File: src/rtl/decoder_scan_pkg.sv
// Shared types and helpers for the decoder_scan_n slice.
// Optional build macro: DECODER_SCAN_GRAY_EN selects the Gray-code scan order.
package decoder_scan_pkg;

  typedef enum logic [1:0] {
    IDLE = 2'd0,
    HOLD = 2'd1,
    SCAN = 2'd2
  } state_t;

  localparam logic MODE_DIRECT = 1'b0;
  localparam logic MODE_SCAN   = 1'b1;

  // Widest supported address; helpers work at this width and callers truncate.
  localparam int MAX_ADDR_W = 6;

  function automatic logic [(1<<MAX_ADDR_W)-1:0] onehot(input logic [MAX_ADDR_W-1:0] addr);
    logic [(1<<MAX_ADDR_W)-1:0] r;
    r       = '0;
    r[addr] = 1'b1;
    return r;
  endfunction

  function automatic logic [MAX_ADDR_W-1:0] bin2gray(input logic [MAX_ADDR_W-1:0] idx);
    return idx ^ (idx >> 1);
  endfunction

endpackage

File: src/rtl/onehot_dec.sv
// Combinational ADDR_W-to-2**ADDR_W one-hot decoder with enable.
module onehot_dec
  import decoder_scan_pkg::*;
#(
  parameter int ADDR_W = 2
) (
  input  logic                     en,
  input  logic [ADDR_W-1:0]        addr,
  output logic [(1<<ADDR_W)-1:0]   dec
);

  localparam int OUT_W = 1 << ADDR_W;

  // Disabled decoder yields all zeros, never a partial pattern.
  assign dec = en ? OUT_W'(onehot(MAX_ADDR_W'(addr))) : '0;

endmodule

File: src/rtl/decoder_scan_n.sv
// Registered N-to-2**N one-hot decoder with direct (handshake) and scan modes.
// Build macro DECODER_SCAN_GRAY_EN: scan steps in binary-reflected Gray order
// instead of plain binary. Direct mode is unaffected by the macro.
module decoder_scan_n
  import decoder_scan_pkg::*;
#(
  parameter int ADDR_W  = 2,
  parameter int DWELL_W = 4
) (
  input  logic                    clk,
  input  logic                    rst_n,
  input  logic                    en,
  input  logic                    mode,
  input  logic [ADDR_W-1:0]       addr_in,
  input  logic                    addr_valid,
  output logic                    addr_ready,
  input  logic                    start,
  input  logic                    stop,
  input  logic [DWELL_W-1:0]      dwell,
  output logic [(1<<ADDR_W)-1:0]  dout,
  output logic [ADDR_W-1:0]       cur_addr,
  output logic                    busy,
  output logic                    wrap_pulse
);

  localparam int                OUT_W    = 1 << ADDR_W;
  localparam logic [ADDR_W-1:0] LAST_IDX = {ADDR_W{1'b1}};

  state_t               state, nxt_state;
  logic [ADDR_W-1:0]    seq_idx, nxt_idx, idx_inc;
  logic [ADDR_W-1:0]    nxt_addr;
  logic [DWELL_W-1:0]   dwell_cnt, nxt_cnt;
  logic [DWELL_W-1:0]   dwell_lat, nxt_dwell;
  logic                 nxt_wrap;
  logic                 dec_en;
  logic [OUT_W-1:0]     dec;

  // Sequence index to output address; the index always counts in binary.
  function automatic logic [ADDR_W-1:0] seq2addr(input logic [ADDR_W-1:0] i);
`ifdef DECODER_SCAN_GRAY_EN
    return ADDR_W'(bin2gray(MAX_ADDR_W'(i)));
`else
    return i;
`endif
  endfunction

  // start blocks the handshake so it wins over a coincident address.
  assign addr_ready = (state != SCAN) && !start;
  assign idx_inc    = seq_idx + 1'b1;

  // Next-state, next-address and dwell counter decisions for this cycle.
  always_comb begin
    nxt_state = state;
    nxt_idx   = seq_idx;
    nxt_addr  = cur_addr;
    nxt_cnt   = dwell_cnt;
    nxt_dwell = dwell_lat;
    nxt_wrap  = 1'b0;
    case (state)
      SCAN: begin
        if (stop) begin
          // Stop freezes the current output, even on a step cycle.
          nxt_state = HOLD;
        end else if (dwell_cnt == '0) begin
          nxt_idx  = idx_inc;
          nxt_addr = seq2addr(idx_inc);
          nxt_cnt  = dwell_lat;
          nxt_wrap = (seq_idx == LAST_IDX);
        end else begin
          nxt_cnt = dwell_cnt - 1'b1;
        end
      end
      default: begin
        if (start && mode == MODE_SCAN) begin
          nxt_state = SCAN;
          nxt_idx   = '0;
          nxt_addr  = seq2addr('0);
          nxt_cnt   = dwell;
          nxt_dwell = dwell;
        end else if (addr_valid && addr_ready && mode == MODE_DIRECT) begin
          nxt_state = HOLD;
          nxt_addr  = addr_in;
        end
      end
    endcase
  end

  // IDLE never drives a select line; otherwise en gates the decoded address.
  assign dec_en = en && (nxt_state != IDLE);

  onehot_dec #(.ADDR_W(ADDR_W)) u_dec (
    .en   (dec_en),
    .addr (nxt_addr),
    .dec  (dec)
  );

  // Control state and registered outputs.
  always_ff @(posedge clk or negedge rst_n) begin
    if (!rst_n) begin
      state      <= IDLE;
      seq_idx    <= '0;
      cur_addr   <= '0;
      dwell_cnt  <= '0;
      dwell_lat  <= '0;
      dout       <= '0;
      busy       <= 1'b0;
      wrap_pulse <= 1'b0;
    end else begin
      state      <= nxt_state;
      seq_idx    <= nxt_idx;
      cur_addr   <= nxt_addr;
      dwell_cnt  <= nxt_cnt;
      dwell_lat  <= nxt_dwell;
      dout       <= dec;
      busy       <= (nxt_state == SCAN);
      wrap_pulse <= nxt_wrap;
    end
  end

endmodule

File: config.mk
export PLATFORM = asap7
export DESIGN_NAME = decoder_scan_n
export DESIGN_NICKNAME = d
export VERILOG_FILES = /design/src/rtl/decoder_scan_pkg.sv /design/src/rtl/onehot_dec.sv /design/src/rtl/decoder_scan_n.sv
export SDC_FILE = /design/constraint.sdc
export NUM_CORES = 1
export LEC_CHECK = 0
export ABC_AREA = 1
export BUFFER_PORTS_ARGS = -buffer_cell BUFx2_ASAP7_75t_R
export CORE_MARGIN = 1.2
export CORE_UTILIZATION = 25
export CORNER = TC
export DETAILED_ROUTE_END_ITERATION = 10
export GPL_TIMING_DRIVEN = 0
export PLACE_DENSITY_LB_ADDON = 0.08
export SLEW_MARGIN = 20
export SYNTH_ARGS = -nofsm -noshare
export SYNTH_HDL_FRONTEND = slang
export SYNTH_SLANG_ARGS = --single-unit
File: constraint.sdc
# times in ps, capacitances in fF
create_clock -name clk -period 260 [get_ports clk]
set_clock_uncertainty 5 [all_clocks]
set_input_delay 26 -clock clk [delete_from_list [all_inputs] [get_ports clk]]
set_output_delay 26 -clock clk [all_outputs]
set_load 1 [all_outputs]
* After elaboration in Yosys (flattened, before gate mapping)
Cells that the tools add are included.
** Storage, ports and cells
- Bits in registers :: 20
- Output and inout port bits :: 9
** Cells by class
- $add $sub $neg :: 2
- Reductions and logical operators :: 13
- Multiplexer cells :: 23
- Bitwise logic cells :: 2
- Magnitude comparators :: 2
- Eq/ne operators :: 6
** Operators with widths (count)
- two-way mux 2 bit :: 13
- two-way mux 4 bit :: 5
- less-than comparator 2 x 7 -> 1 bit, second input constant :: 1
- == test 2 bit, second input constant :: 3
- logical AND 1 bit :: 6
- != test 2 bit, second input constant :: 3
- logical NOT 4 bit :: 1
- two-way mux 1 bit :: 4
- AND reduction 2 bit :: 2
- nonzero test 2 bit :: 2
- subtractor 4 x 1 -> 4 bit, second input constant :: 1
- AND reduction 3 bit :: 1
- adder 2 x 1 -> 2 bit, second input constant :: 1
- demux 1 bit (select 2 bit) :: 1
- greater-or-equal comparator 2 x 1 -> 1 bit, second input constant :: 1
- inverter 1 bit :: 2
- logical NOT 1 bit :: 1

* Longest topological paths before layout
Gate-level depths: netlist of the first run.
- Depth in word-level cells :: 12
- Gate-level depth with buffers :: 9
- Gate-level depth less buffers :: 9

* By module
A second synthesis of the first run with hierarchy kept.
** Second synthesis, totals
- Cells, all modules :: 124
- Area, all modules :: 17.248 um2
** By module, submodules not included
- decoder_scan_n :: times used 1, area each 16.490 um2, cells each 117
- onehot_dec :: times used 1, area each 0.758 um2, cells each 7

* Worst setup path before layout of the first run
Ideal clock, no wire load.
- Path kind :: register -> register
- From :: register state[1]
- To :: register dout[1]
- Buffers on the path :: 0
- Cell stages (with the launch flop) :: 9
- Clock period less this slack :: 268.8 ps
- Required time :: 232.4 ps
- Path slack :: -8.8 ps
- Data arrival time :: 241.2 ps
- Cell sequence :: DFFASRHQNx1 -> INVx4 -> NAND2x2 -> NAND2x2 -> NAND2x2 -> NAND2x1 -> AOI21x1 -> OAI21x1 -> NOR2x1
** On the way
- Cells in the longest elaborated chain, start to end :: 12
- Elaborated cells on any way between the ends :: 20
** RTL lines
- start, declared :: line decoder_scan_n.sv:29 : state_t state, nxt_state;
- start signal, assigned :: line decoder_scan_n.sv:109 : state <= nxt_state;
- != test 2 bit :: line decoder_scan_n.sv:48 : assign addr_ready = (state != SCAN) && !start;
- logical AND 1 bit :: line decoder_scan_n.sv:48
- logical AND 1 bit (2 in a row) :: line decoder_scan_n.sv:80 : end else if (addr_valid && addr_ready && mode == MODE_DIRECT) begin
- two-way mux 2 bit :: line decoder_scan_n.sv:80
- two-way mux 2 bit :: line decoder_scan_n.sv:74 : if (start && mode == MODE_SCAN) begin
- two-way mux 2 bit :: line decoder_scan_n.sv:59 : case (state)
- less-than comparator 2 x 7 -> 1 bit (implied by the code) / greater-or-equal comparator 2 x 1 -> 1 bit (equally long branches) :: line decoder_scan_pkg.sv:20 : r[addr] = 1'b1;
- logical AND 1 bit (implied by the code) :: line decoder_scan_pkg.sv:20
- two-way mux 1 bit (implied by the code) :: line decoder_scan_pkg.sv:20
- demux 1 bit (select 2 bit) :: line decoder_scan_pkg.sv:20
- two-way mux 4 bit (*) :: line onehot_dec.sv:15 : assign dec = en ? OUT_W'(onehot(MAX_ADDR_W'(addr))) : '0;
- via dec[1] :: line decoder_scan_n.sv:36 : logic [OUT_W-1:0] dec;
- end signal, assigned :: line decoder_scan_n.sv:105 : dout <= '0;
- end signal, assigned :: line decoder_scan_n.sv:114 : dout <= dec;
- end, declared :: line decoder_scan_n.sv:20 : output logic [(1<<ADDR_W)-1:0] dout,
Mark *: on every way through the listed nets, which the timed path passes. The rest lies on a longest branch.
A chain may end at the register's enable or synchronous reset.

* Worst setup path in the final report of the first run
- From :: register dwell_cnt[0]
- To :: register dout[2]
** On the way
- Cells in the longest elaborated chain, start to end :: 9
- Elaborated cells on any way between the ends :: 10
** RTL lines
- start, declared :: line decoder_scan_n.sv:32 : logic [DWELL_W-1:0] dwell_cnt, nxt_cnt;
- start signal, assigned :: line decoder_scan_n.sv:112 : dwell_cnt <= nxt_cnt;
- logical NOT 4 bit (*) :: line decoder_scan_n.sv:64 : end else if (dwell_cnt == '0) begin
- two-way mux 2 bit (*) :: line decoder_scan_n.sv:64
- two-way mux 2 bit (*) :: line decoder_scan_n.sv:61 : if (stop) begin
- two-way mux 2 bit (*) :: line decoder_scan_n.sv:59
- less-than comparator 2 x 7 -> 1 bit (implied by the code) / greater-or-equal comparator 2 x 1 -> 1 bit (equally long branches) :: line decoder_scan_pkg.sv:20
- logical AND 1 bit (implied by the code) :: line decoder_scan_pkg.sv:20
- two-way mux 1 bit (implied by the code) :: line decoder_scan_pkg.sv:20
- demux 1 bit (select 2 bit) (*) :: line decoder_scan_pkg.sv:20
- two-way mux 4 bit (*) :: line onehot_dec.sv:15
- via dec[2] :: line decoder_scan_n.sv:36
Marks and branches as above.

==> flow_summary_export.csv, run 1 <==
group,metric,value,unit
timing,fmax,4.025,GHz
detailed_routing,drc,0,
timing,min_period,248.4,ps
timing,setup_slack,11.58,ps
die,fp.dieW,10.90,um
detailed_routing,wl_per_cell,1.329,um
detailed_routing,via_per_inst,4.953,
detailed_routing,drt-m2-wl,146,um
worst_setup_path,crit_required,299,ps
global_route,grt_use_total,3.729,%
synth,synthesis.area,18.05,sq um
global_route,grt-ovfl-total,0,
timing,final.period_utilization,95.55,%
clocking,cts_buffers,3,
synth,synth_comb_area_leader,"simple AND/OR/NAND/NOR gates",
clocking,cts.sinks,20,
final_layout,diodes,0,
synth,synth.ff_latch_count,20,
timing,grt_setup_unrepaired,"no",
clocking,path_clk_slew,38,ps
synth,synth_compound_area_share,18.82,%
global_route,grt_pass1_wl,583,um
clocking,cts_tree,"built",
synth,ys_seq_area_share,42.00,%
final_layout,drive_above_1_share,32.31,%
worst_setup_path,path_cells,"NAND3x1 -> NOR3x1 -> BUFx3 -> NOR2x1 -> INVx1 -> AOI21x1 -> NOR3x1",
final_layout,multi_input_comb_area,8.865,sq um
pwr,switching_share,44.32,%
placed_design,portBuffers,21,
detailed_routing,routed_wl,339,um
detailed_routing,antenna_violating_nets_post_route,0,
placed_design,place_hpwl,262.4,um
pwr,power_per_cell_area,21070,mW/mm^2
placed_design,gp_congestion,0.5059,
worst_setup_path,cp.arrival,287,ps
detailed_routing,dr.pass1.iters,2,
die,io_pins,22,
final_layout,area.growth.synth_to_final,34.90,%
worst_setup_path,crit_family,"simple AND/OR/NAND/NOR gates",
worst_setup_path,cpMostUsedCell,"NOR3x1",
die,start_util,26.45,%
synth,yosys.area_share.simple,29.40,%
pwr,seqPwrFrac,31.7,%
flow_run,drv_cap,0,
final_layout,nets,209,
clocking,clock_path_buffers,2,
timing,setup_violations,0,
final_layout,final_util,35.68,%
synth,syn_avg_cell_area,0.1378,sq um
pwr,p_sw,0.2274,mW
global_route,grt_max_degree,21,
die,num_rows,30,
clocking,cts_root_buf,"BUFx2",
pwr,p_clk_share,10.7,%
die,die_height,10.90,um
synth,synth_fa_ha_area_share,0,%
worst_setup_path,cp-end-kind,"flop",
timing,slew-limit-headroom,70.45,%
worst_setup_path,startpoint_type,"flop",
synth,synth.distinct_cells,25,
detailed_routing,route.m3.wl,163,um
pwr,peakVddDrop,0.004512,V
global_route,grt_pass1_vias,1241,
timing,tightest_slew,94.56,ps
worst_setup_path,crit_buf_inv,2,
pwr,intPower,0.2856,mW
timing,finalMaxSlewViolations,0,
worst_setup_path,slowest_stage,"DFFASRHQNx1",
worst_hold_path,min_path_type,"input port to flop",
worst_setup_path,max_stage_delay,79,ps
worst_setup_path,crit_fanout,3,
worst_setup_path,crit_type,"flop to flop",
final_layout,regArea,7.582,sq um
pwr,combPwrFrac,57.6,%
synth,syn_inst,131,
die,dieArea,118.7,sq um
synth,yosys_warnings,1,
clocking,htreeDepth,1,
detailed_routing,vias,1263,
detailed_routing,m4_length,20,um
placed_design,pre_cts_slack,-33.44,ps
pwr,p_leak,15.83,nW
status,outcome,"completed",
final_layout,fillers,365,
die,coreArea,68.23,sq um
synth,synth-xor-area-share,0.8885,%
detailed_routing,first_iter_violations,6,
clocking,insertion_delay,48,ps
timing,finalHoldViolCount,0,
==> tightest hold or removal path: stages <==
cell    delay [ps]
BUFx2           15
BUFx2           18
AO21x1          21
==> routing by layer <==
| layer | global-route usage (%) | vias up | share of wire [%] |
|---|---|---|---|
| M7 | 0 | - | 0 |
| M6 | 0 | 0 | 0 |
| M5 | 0.9976 | 0 | 2.7 |
| M2 | 8.356 | 687 | 43 |
| M3 | 7.450 | 48 | 48 |
| M1 | - | 514 | - |
| M4 | 1.230 | 14 | 5.9 |
==> power by group through the flow <==
stage                     Clock, mW  Combinational (mW)  Sequential [mW]
after global placement            0               0.250            0.171
after floorplan                   0               0.212            0.167
after global routing         0.0597               0.314            0.166
final                        0.0549               0.295            0.163
after detailed placement          0               0.252            0.171
after CTS                    0.0566               0.287            0.163
==> flip-flops by register name (all words and copies together) (netlist names) <==
| name | flops |
|---|---|
| dout | 4 |
| cur_addr | 2 |
| seq_idx | 2 |
| busy | 1 |
| wrap_pulse | 1 |
| state | 2 |
| dwell_cnt | 4 |
| dwell_lat | 4 |
==> cell families after synthesis <==
logic type	after synthesis
DFF	20
other	1
buffers and inverters	31
xor gates and xnor gates	1
and+or+nand+nor	47
AOI/OAI and AO/OA	31
==> cell type report <==
class | count | share of cell area [%]
multi-input combinational | 79 | 36.41
sequential | 20 | 31.14
timing repair buffer | 41 | 13.65
tap | 60 | 7.186
inverter | 30 | 5.808
tie | 20 | 3.593
clock buffer | 4 | 1.617
buffer | 1 | 0.5988
==> through the flow <==
| step | hold slack (ps) | setup TNS (ps) | total power [mW] | area, sq um | instances |
|---|---|---|---|---|---|
| after global routing | 4.291 | 0 | 0.5398 | 24.35 | 255 |
| after global placement | 39.13 | -150.7 | 0.4210 | 22.16 | 231 |
| after floorplan | -0.1627 | -26.48 | 0.3791 | 18.88 | 150 |
| after CTS | 4.517 | 0 | 0.5062 | 23.74 | 249 |
| final | 5.612 | 0 | 0.5129 | 24.35 | 255 |
| after detailed placement | 39.44 | -156.7 | 0.4227 | 22.16 | 231 |
==> cells in the final DEF (no fill, tap or decap), types with 4 or more instances in the layout <==
master       Yosys  layout
INVx1           26      26
AO21x1           9       9
NOR2x1          13      13
NAND2x1         12      12
OAI21x1          6       6
NOR3x1           4       4
BUFx3            0      10
TIEHIx1          1      20
NAND2x2          6       6
BUFx2            0      31
DFFASRHQNx1     20      20
NAND3x1          4       4
AOI21x1         11      11
==> synth_stat cells <==
library cell	number	area share, %
INVx1	26	6.3
DFFASRHQNx1	20	42
NOR2x1	13	6.3
NAND2x1	12	5.8
AOI21x1	11	7.1
AO21x1	9	4.4
NAND2x2	6	4.8
OAI21x1	6	3.9
NAND3x1	4	3.6
NOR3x1	4	3.6
AND3x1	3	1.5
AND2x2	2	0.97
INVx2	2	0.65
OA21x2	2	1.1
AO22x1	1	0.73
AOI22x1	1	0.81
BUFx6f	1	0.81
INVx3	1	0.40
INVx4	1	0.48
NAND3x2	1	1.6
NOR2x2	1	0.81
OAI22x1	1	0.81
OR3x1	1	0.48
TIEHIx1	1	0.24
XNOR2x2	1	0.89
==> timing repair <==
item                       4_1_cts  5_1_grt
setup endpoints to repair        9        4
hold endpoints to repair        27        0
hold buffers                     7        0
resized for setup                0        1
pin swaps                        2        8
setup buffers                    7        7
==> path summary, 6_finish.rpt <==
| path | from | to | slack (ps) | depth (start not counted) |
|---|---|---|---|---|
| worst max-delay path | dwell_cnt[0] | dout[2] | 12 | 7 |
| worst min-delay path | dwell[2] | dwell_lat[2] | 6 | 3 |
| worst max register to register | dwell_cnt[0] | dout[2] | 12 | 7 |
| worst min register to register | dwell_cnt[3] | dwell_cnt[3] | 55 | 1 |
| max in group asynchronous | rst_n | cur_addr[0] | 213 | 3 |
| min in group asynchronous | rst_n | state[0] | 6 | 3 |
No activity file was read; power rests on OpenSTA's default activity.
==> inputs of run 2 (changes only) <==
==> constraint.sdc (replaced) <==
# times in ps, capacitances in fF
create_clock -name clk -period 250 [get_ports clk]
set_clock_uncertainty 5 [all_clocks]
set_input_delay 25 -clock clk [delete_from_list [all_inputs] [get_ports clk]]
set_output_delay 25 -clock clk [all_outputs]
set_load 1 [all_outputs]
==> run 2 against run 1 <==
Compared with the run above: the flow now finishes with violations (negative setup slack); wire length increased by 0.29%; largest power group unchanged; combinational power increased by 11%; sequential share of layout area decreased by 0.48 points; global-route usage decreased by 0.088 points; critical endpoint is now dout[1].
==> flow_summary_export.csv, run 2 (synthesis gave the netlist of run 1 again) <==
group,metric,value,unit
pwr,totalPowerFinal,0.5513,mW
pwr,p_leak,15.87,nW
worst_hold_path,hold-path-endpoint,"dwell_lat[2]",
pwr,seqPwrFrac,30.3,%
worst_setup_path,crit_fanout,10,
global_route,grt_max_degree,21,
detailed_routing,antenna_violating_nets_post_route,0,
timing,fmax,3.975,GHz
clocking,cts_tree,"built",
detailed_routing,first_iter_violations,8,
worst_setup_path,r2r-start,"state[0]",
final_layout,area.growth.synth_to_final,37.00,%
clocking,path_clk_slew,38,ps
worst_setup_path,path_cells,"NAND2x2 -> INVx3 -> BUFx6f -> NAND3x2 -> INVx1 -> OAI21x1 -> NOR2x1",
worst_setup_path,crit_family,"flip-flops",
pwr,p_clk_share,10.3,%
detailed_routing,dr.pass1.iters,2,
die,coreArea,68.23,sq um
worst_setup_path,reg2regPathDepth,7,
worst_setup_path,cp.arrival,291,ps
pwr,switching_share,44.73,%
die,num_rows,30,
timing,tightest_slew,92.92,ps
detailed_routing,wl_per_cell,1.333,um
worst_setup_path,r2r_end,"dout[1]",
global_route,grt_pass1_wl,559,um
die,dieArea,118.7,sq um
timing,finalMaxSlewViolations,0,
die,die_height,10.90,um
global_route,grt_pass1_vias,1240,
placed_design,portBuffers,21,
timing,slew-limit-headroom,70.96,%
final_layout,final_util,36.24,%
clocking,cts.sinks,20,
worst_setup_path,max_stage_delay,86,ps
timing,tns,-5.444,ps
timing,setup_violations,8,
worst_setup_path,crit_buf_inv,3,
worst_hold_path,min_path_type,"input port to flop",
status,violations,"negative setup slack",
pwr,combPwrFrac,59.4,%
detailed_routing,routed_wl,340,um
final_layout,top_regs,"dout: 4 flops, dwell_cnt: 4 flops, dwell_lat: 4 flops",
clocking,cts_buffers,3,
placed_design,pre_cts_slack,-47.75,ps
final_layout,final_common_cell,"BUFx2",
final_layout,most-common-layout-cells,"BUFx2, INVx1, DFFASRHQNx1, TIEHIx1, NOR2x1",
final_layout,diodes,0,
detailed_routing,drc,0,
detailed_routing,via_per_inst,5.020,
timing,setup_slack,-1.571,ps
detailed_routing,vias,1280,
worst_hold_path,min_from,"dwell[2]",
die,io_pins,22,
die,start_util,26.45,%
timing,hold_ws,4.592,ps
timing,finalHoldViolCount,0,
pwr,intPower,0.3047,mW
clocking,cts_root_buf,"BUFx2",
placed_design,gp_congestion,0.5115,
final_layout,stdcell_area,24.73,sq um
status,outcome,"finished with violations",
worst_setup_path,startpoint_type,"flop",
timing,final.period_utilization,100.6,%
worst_setup_path,crit_type,"flop to flop",
die,fp.dieW,10.90,um
flow_run,drv_cap,0,
global_route,grt-ovfl-total,0,
worst_setup_path,cp-end-kind,"flop",
worst_setup_path,crit_required,289,ps
timing,min_period,251.6,ps
placed_design,dpl.cell_count,231,
clocking,clock_path_buffers,2,
final_layout,fin_cells,255,
placed_design,place_area,22.22,sq um
final_layout,fillers,377,
pwr,p_sw,0.2466,mW
pwr,peakVddDrop,0.003779,V
pwr,power_per_cell_area,22300,mW/mm^2
timing,grt_setup_unrepaired,"yes",
final_layout,drive_above_1_share,34.87,%
clocking,insertion_delay,48,ps
worst_setup_path,r2r_slack,-2,ps
final_layout,nets,209,
clocking,htreeDepth,1,
global_route,grt_use_total,3.642,%
worst_setup_path,slowest_stage,"DFFASRHQNx1",
placed_design,place_hpwl,268.1,um
worst_hold_path,holdPathStages,3,
-- run 2: cell types whose count changed in the layout (fill, tap and decap cells not counted) --
cell / before / now
NAND2x2: 6 / 9
NOR3x2: 0 / 1
BUFx3: 10 / 11
NAND3x2: 1 / 2
NAND2x1: 12 / 9
NOR3x1: 4 / 3
NAND3x1: 4 / 3
BUFx6f: 3 / 2
-- run 2: tightest hold or removal path, cell delays in order --
cell and delay, ps:
BUFx2 15, BUFx2 18, AO21x1 21
-- run 2: worst max-delay path by stage --
| stage | slack [ps] | cells after the start | endpoint | from |
|---|---|---|---|---|
| after global routing | -13 | 7 | dout[3] | state[0] |
| after global placement | -48 | 8 | dout[3] | state[1] |
| final | -2 | 7 | dout[1] | state[0] |
| after detailed placement | -48 | 8 | dout[1] | state[1] |
| after floorplan | -19 | 9 | dout[1] | state[1] |
| after CTS | -5 | 7 | dout[1] | state[0] |
-- run 2: power groups by stage --
stage	logic (mW)	clock network [mW]	registers [mW]
after floorplan	0.222	0	0.173
after global placement	0.263	0	0.177
after detailed placement	0.264	0	0.178
after CTS	0.320	0.0579	0.167
after global routing	0.346	0.0600	0.170
final	0.327	0.0568	0.167
-- run 2: per-layer routing --
layer | vias up | global-route usage (%) | wire length (um)
M7 | - | 0 | 0
M6 | 0 | 0 | 0
M5 | 0 | 1.514 | 13
M4 | 14 | 1.263 | 21
M3 | 41 | 6.865 | 157
M2 | 713 | 8.117 | 147
M1 | 512 | - | -
-- run 2: repair_timing --
item                                   4_1_cts  5_1_grt
setup endpoints to repair                   16        8
pin swaps                                   11        6
endpoints found under the hold margin       27        0
hold buffers                                 7        0
setup buffers                               11        2
gates resized for setup                      4        3
-- run 2: area by class of cell --
type | count | area [sq um] | share of cell area (%)
Multi-Input combinational cell | 79 | 9.302 | 37.62
Sequential cell | 20 | 7.582 | 30.66
Timing Repair Buffer | 41 | 3.266 | 13.21
Tap cell | 60 | 1.750 | 7.075
Inverter | 30 | 1.414 | 5.719
Tie cell | 20 | 0.8748 | 3.538
Clock buffer | 4 | 0.3937 | 1.592
Buffer | 1 | 0.1458 | 0.5896
==> inputs of run 3 (changes only) <==
--- a/config.mk
+++ b/config.mk
@@ -5,7 +5,6 @@
 export SDC_FILE = /design/constraint.sdc
 export NUM_CORES = 1
 export LEC_CHECK = 0
-export ABC_AREA = 1
 export BUFFER_PORTS_ARGS = -buffer_cell BUFx2_ASAP7_75t_R
 export CORE_MARGIN = 1.2
 export CORE_UTILIZATION = 25
==> run 3 against run 2 <==
Compared with the run above: the flow still finishes with violations (negative setup slack); hold slack got worse by 1.6 ps; critical path depth fell by 1; flip-flop and latch count did not move; via count fell by 8.4%; sequential share of layout area rose by 3.7 points; critical path type unchanged.
==> flow_summary_export.csv, run 3 <==
group,metric,value,unit
final_layout,nets,186,
worst_setup_path,reg2regPathDepth,6,
clocking,cts_root_buf,"BUFx2",
synth,syn_avg_cell_area,0.1463,sq um
global_route,grt-ovfl-total,0,
worst_hold_path,holdPathStages,3,
synth,synth_top_area_share,47.10,%
placed_design,pre_cts_slack,-44.14,ps
final_layout,final_util,35.51,%
worst_setup_path,crit_type,"flop to flop",
die,dieArea,108.7,sq um
placed_design,dpl.cell_count,208,
status,outcome,"finished with violations",
die,die_height,10.42,um
timing,slew-limit-headroom,71.27,%
timing,hold_ws,2.945,ps
synth,synthArstFlopShare,100.0,%
global_route,grt_use_total,3.800,%
pwr,intPower,0.2786,mW
synth,synth_top_area_cell,"DFFASRHQNx1",
global_route,grt_pass1_wl,534,um
detailed_routing,m4_length,23,um
final_layout,fillers,324,
final_layout,diodes,0,
detailed_routing,drt-m2-wl,140,um
synth,yosys.area_share.simple,20.83,%
detailed_routing,route.m3.wl,138,um
pwr,switching_share,39.55,%
worst_setup_path,startpoint_type,"flop",
final_layout,most-common-layout-cells,"BUFx2, DFFASRHQNx1, TIEHIx1",
worst_setup_path,crit_family,"simple AND/OR/NAND/NOR gates",
synth,yosys_warnings,1,
clocking,cts_buffers,3,
timing,setup_slack,-30.24,ps
pwr,combPwrFrac,55.3,%
pwr,totalPowerFinal,0.4608,mW
die,fp.dieW,10.42,um
synth,synth_fa_ha_area_share,0,%
final_layout,stdcell_area,22.07,sq um
placed_design,gp_congestion,0.5307,
placed_design,portBuffers,21,
timing,fmax,3.568,GHz
worst_hold_path,hold-path-endpoint,"state[1]",
synth,synth-xor-area-share,0.9964,%
clocking,cts.sinks,20,
pwr,p_sw,0.1823,mW
timing,finalMaxSlewViolations,0,
clocking,htreeDepth,1,
worst_setup_path,path_cells,"AND4x2 -> AND4x2 -> AO32x2 -> NOR3x2 -> INVx5 -> AND3x2",
worst_setup_path,cp.arrival,309,ps
timing,tns,-88.18,ps
detailed_routing,via_per_inst,5.096,
flow_run,drv_cap,0,
clocking,insertion_delay,48,ps
synth,synth_area_leaders,"DFFASRHQNx1, OA21x2, INVx1",
status,violations,"negative setup slack",
pwr,power_per_cell_area,20880,mW/mm^2
worst_setup_path,crit_fanout,4,
worst_setup_path,slowest_stage,"DFFASRHQNx1",
die,start_util,25.90,%
timing,tightest_slew,91.95,ps
pwr,p_clk_share,10.0,%
die,num_rows,29,
synth,ys_seq_area_share,47.10,%
pwr,p_leak,14.75,nW
timing,finalHoldViolCount,0,
timing,grt_setup_unrepaired,"yes",
die,coreArea,62.15,sq um
synth,synth_common_cells,"DFFASRHQNx1, INVx1, OA21x2, AO21x1, NAND2x1",
synth,synth.distinct_cells,33,
placed_design,place_area,20.15,sq um
worst_hold_path,min_from,"stop",
worst_setup_path,r2r_end,"dout[3]",
clocking,cts_tree,"built",
synth,synth.ff_latch_count,20,
final_layout,final_common_cell,"BUFx2",
detailed_routing,drc,0,
final_layout,area.growth.synth_to_final,37.14,%
final_layout,top_regs,"dout: 4 flops, dwell_cnt: 4 flops, dwell_lat: 4 flops",
detailed_routing,wl_per_cell,1.361,um
worst_setup_path,cp-end-kind,"flop",
worst_setup_path,cpMostUsedCell,"AND4x2",
synth,yosys_most_used_dff,"DFFASRHQNx1",
synth,synthesis.area,16.10,sq um
timing,final.period_utilization,112.1,%
detailed_routing,vias,1172,
final_layout,fin_cells,230,
pwr,peakVddDrop,0.003414,V
global_route,grt_max_degree,21,
clocking,clock_path_buffers,2,
pwr,seqPwrFrac,34.7,%
detailed_routing,routed_wl,313,um
timing,setup_violations,6,
worst_setup_path,crit_buf_inv,1,
synth,synth_compound_area_share,23.10,%
detailed_routing,first_iter_violations,18,
worst_setup_path,crit_required,278,ps
detailed_routing,antenna_violating_nets_post_route,0,
synth,synth_comb_area_leader,"compound AO/OA/AOI/OAI gates",
synth,yosysMostFrequentCell,"DFFASRHQNx1",
final_layout,drive_above_1_share,44.77,%
worst_setup_path,r2r_slack,-30,ps
clocking,path_clk_slew,38,ps
global_route,grt_pass1_vias,1134,
timing,min_period,280.2,ps
die,io_pins,22,
worst_setup_path,max_stage_delay,75,ps
worst_setup_path,r2r-start,"dwell_cnt[1]",
worst_hold_path,min_path_type,"input port to flop",
synth,syn_inst,110,
detailed_routing,dr.pass1.iters,3,
placed_design,place_hpwl,232.5,um
## run 3: routing by layer
metal,track usage (%),up-vias,part of all wire [%]
M1,-,472,-
M2,9.013,650,45
M3,6.667,40,44
M4,1.618,10,7.3
M5,1.373,0,3.2
M6,0,0,0
M7,0,-,0
## run 3: worst min-delay path: cells and delay by family
kind	cells	cell delay, ps
buf+inv	2	33
compound gates	1	18
## run 3: repair_timing
item,CTS,global route
hold buffers,7,0
pin swaps,2,2
resized for setup,3,2
endpoints found under the hold margin,26,0
setup buffers,9,3
endpoints found under the setup margin,13,10
## run 3: power by group through the flow
| stage | combinational [mW] | sequential, mW | clock (mW) |
|---|---|---|---|
| floorplan | 0.169 | 0.166 | 0 |
| global placement | 0.205 | 0.170 | 0 |
| detailed placement | 0.206 | 0.170 | 0 |
| CTS | 0.249 | 0.161 | 0.0481 |
| global route | 0.271 | 0.162 | 0.0502 |
| finish | 0.255 | 0.160 | 0.0463 |
## run 3: cells by family after synthesis
group           count (synthesis)
buf+inv                        24
other cells                     1
compound gates                 31
xor+xnor                        1
simple gates                   33
flops                          20
## run 3: worst max-delay path by stage
stage / from / to / cells past startpoint
final: dwell_cnt[1] / dout[3] / 6
after global placement: dwell_cnt[0] / dout[2] / 6
after global routing: dwell_cnt[1] / dout[3] / 6
after floorplan: dwell_cnt[0] / dout[2] / 6
after detailed placement: dwell_cnt[0] / dout[2] / 6
after CTS: dwell_cnt[1] / dout[3] / 6
## run 3: final cells by class
cell class	instances	area [sq um]	area share [%]
flip-flops and latches	20	7.582	34.35
multi-input cells	65	7.290	33.03
repair buffers	40	3.149	14.27
well taps	58	1.691	7.662
inverters	21	1.035	4.690
tie cells	20	0.8748	3.963
clock buffers	3	0.2187	0.9908
plain buffers	2	0.1604	0.7266
clock inverters	1	0.07290	0.3303
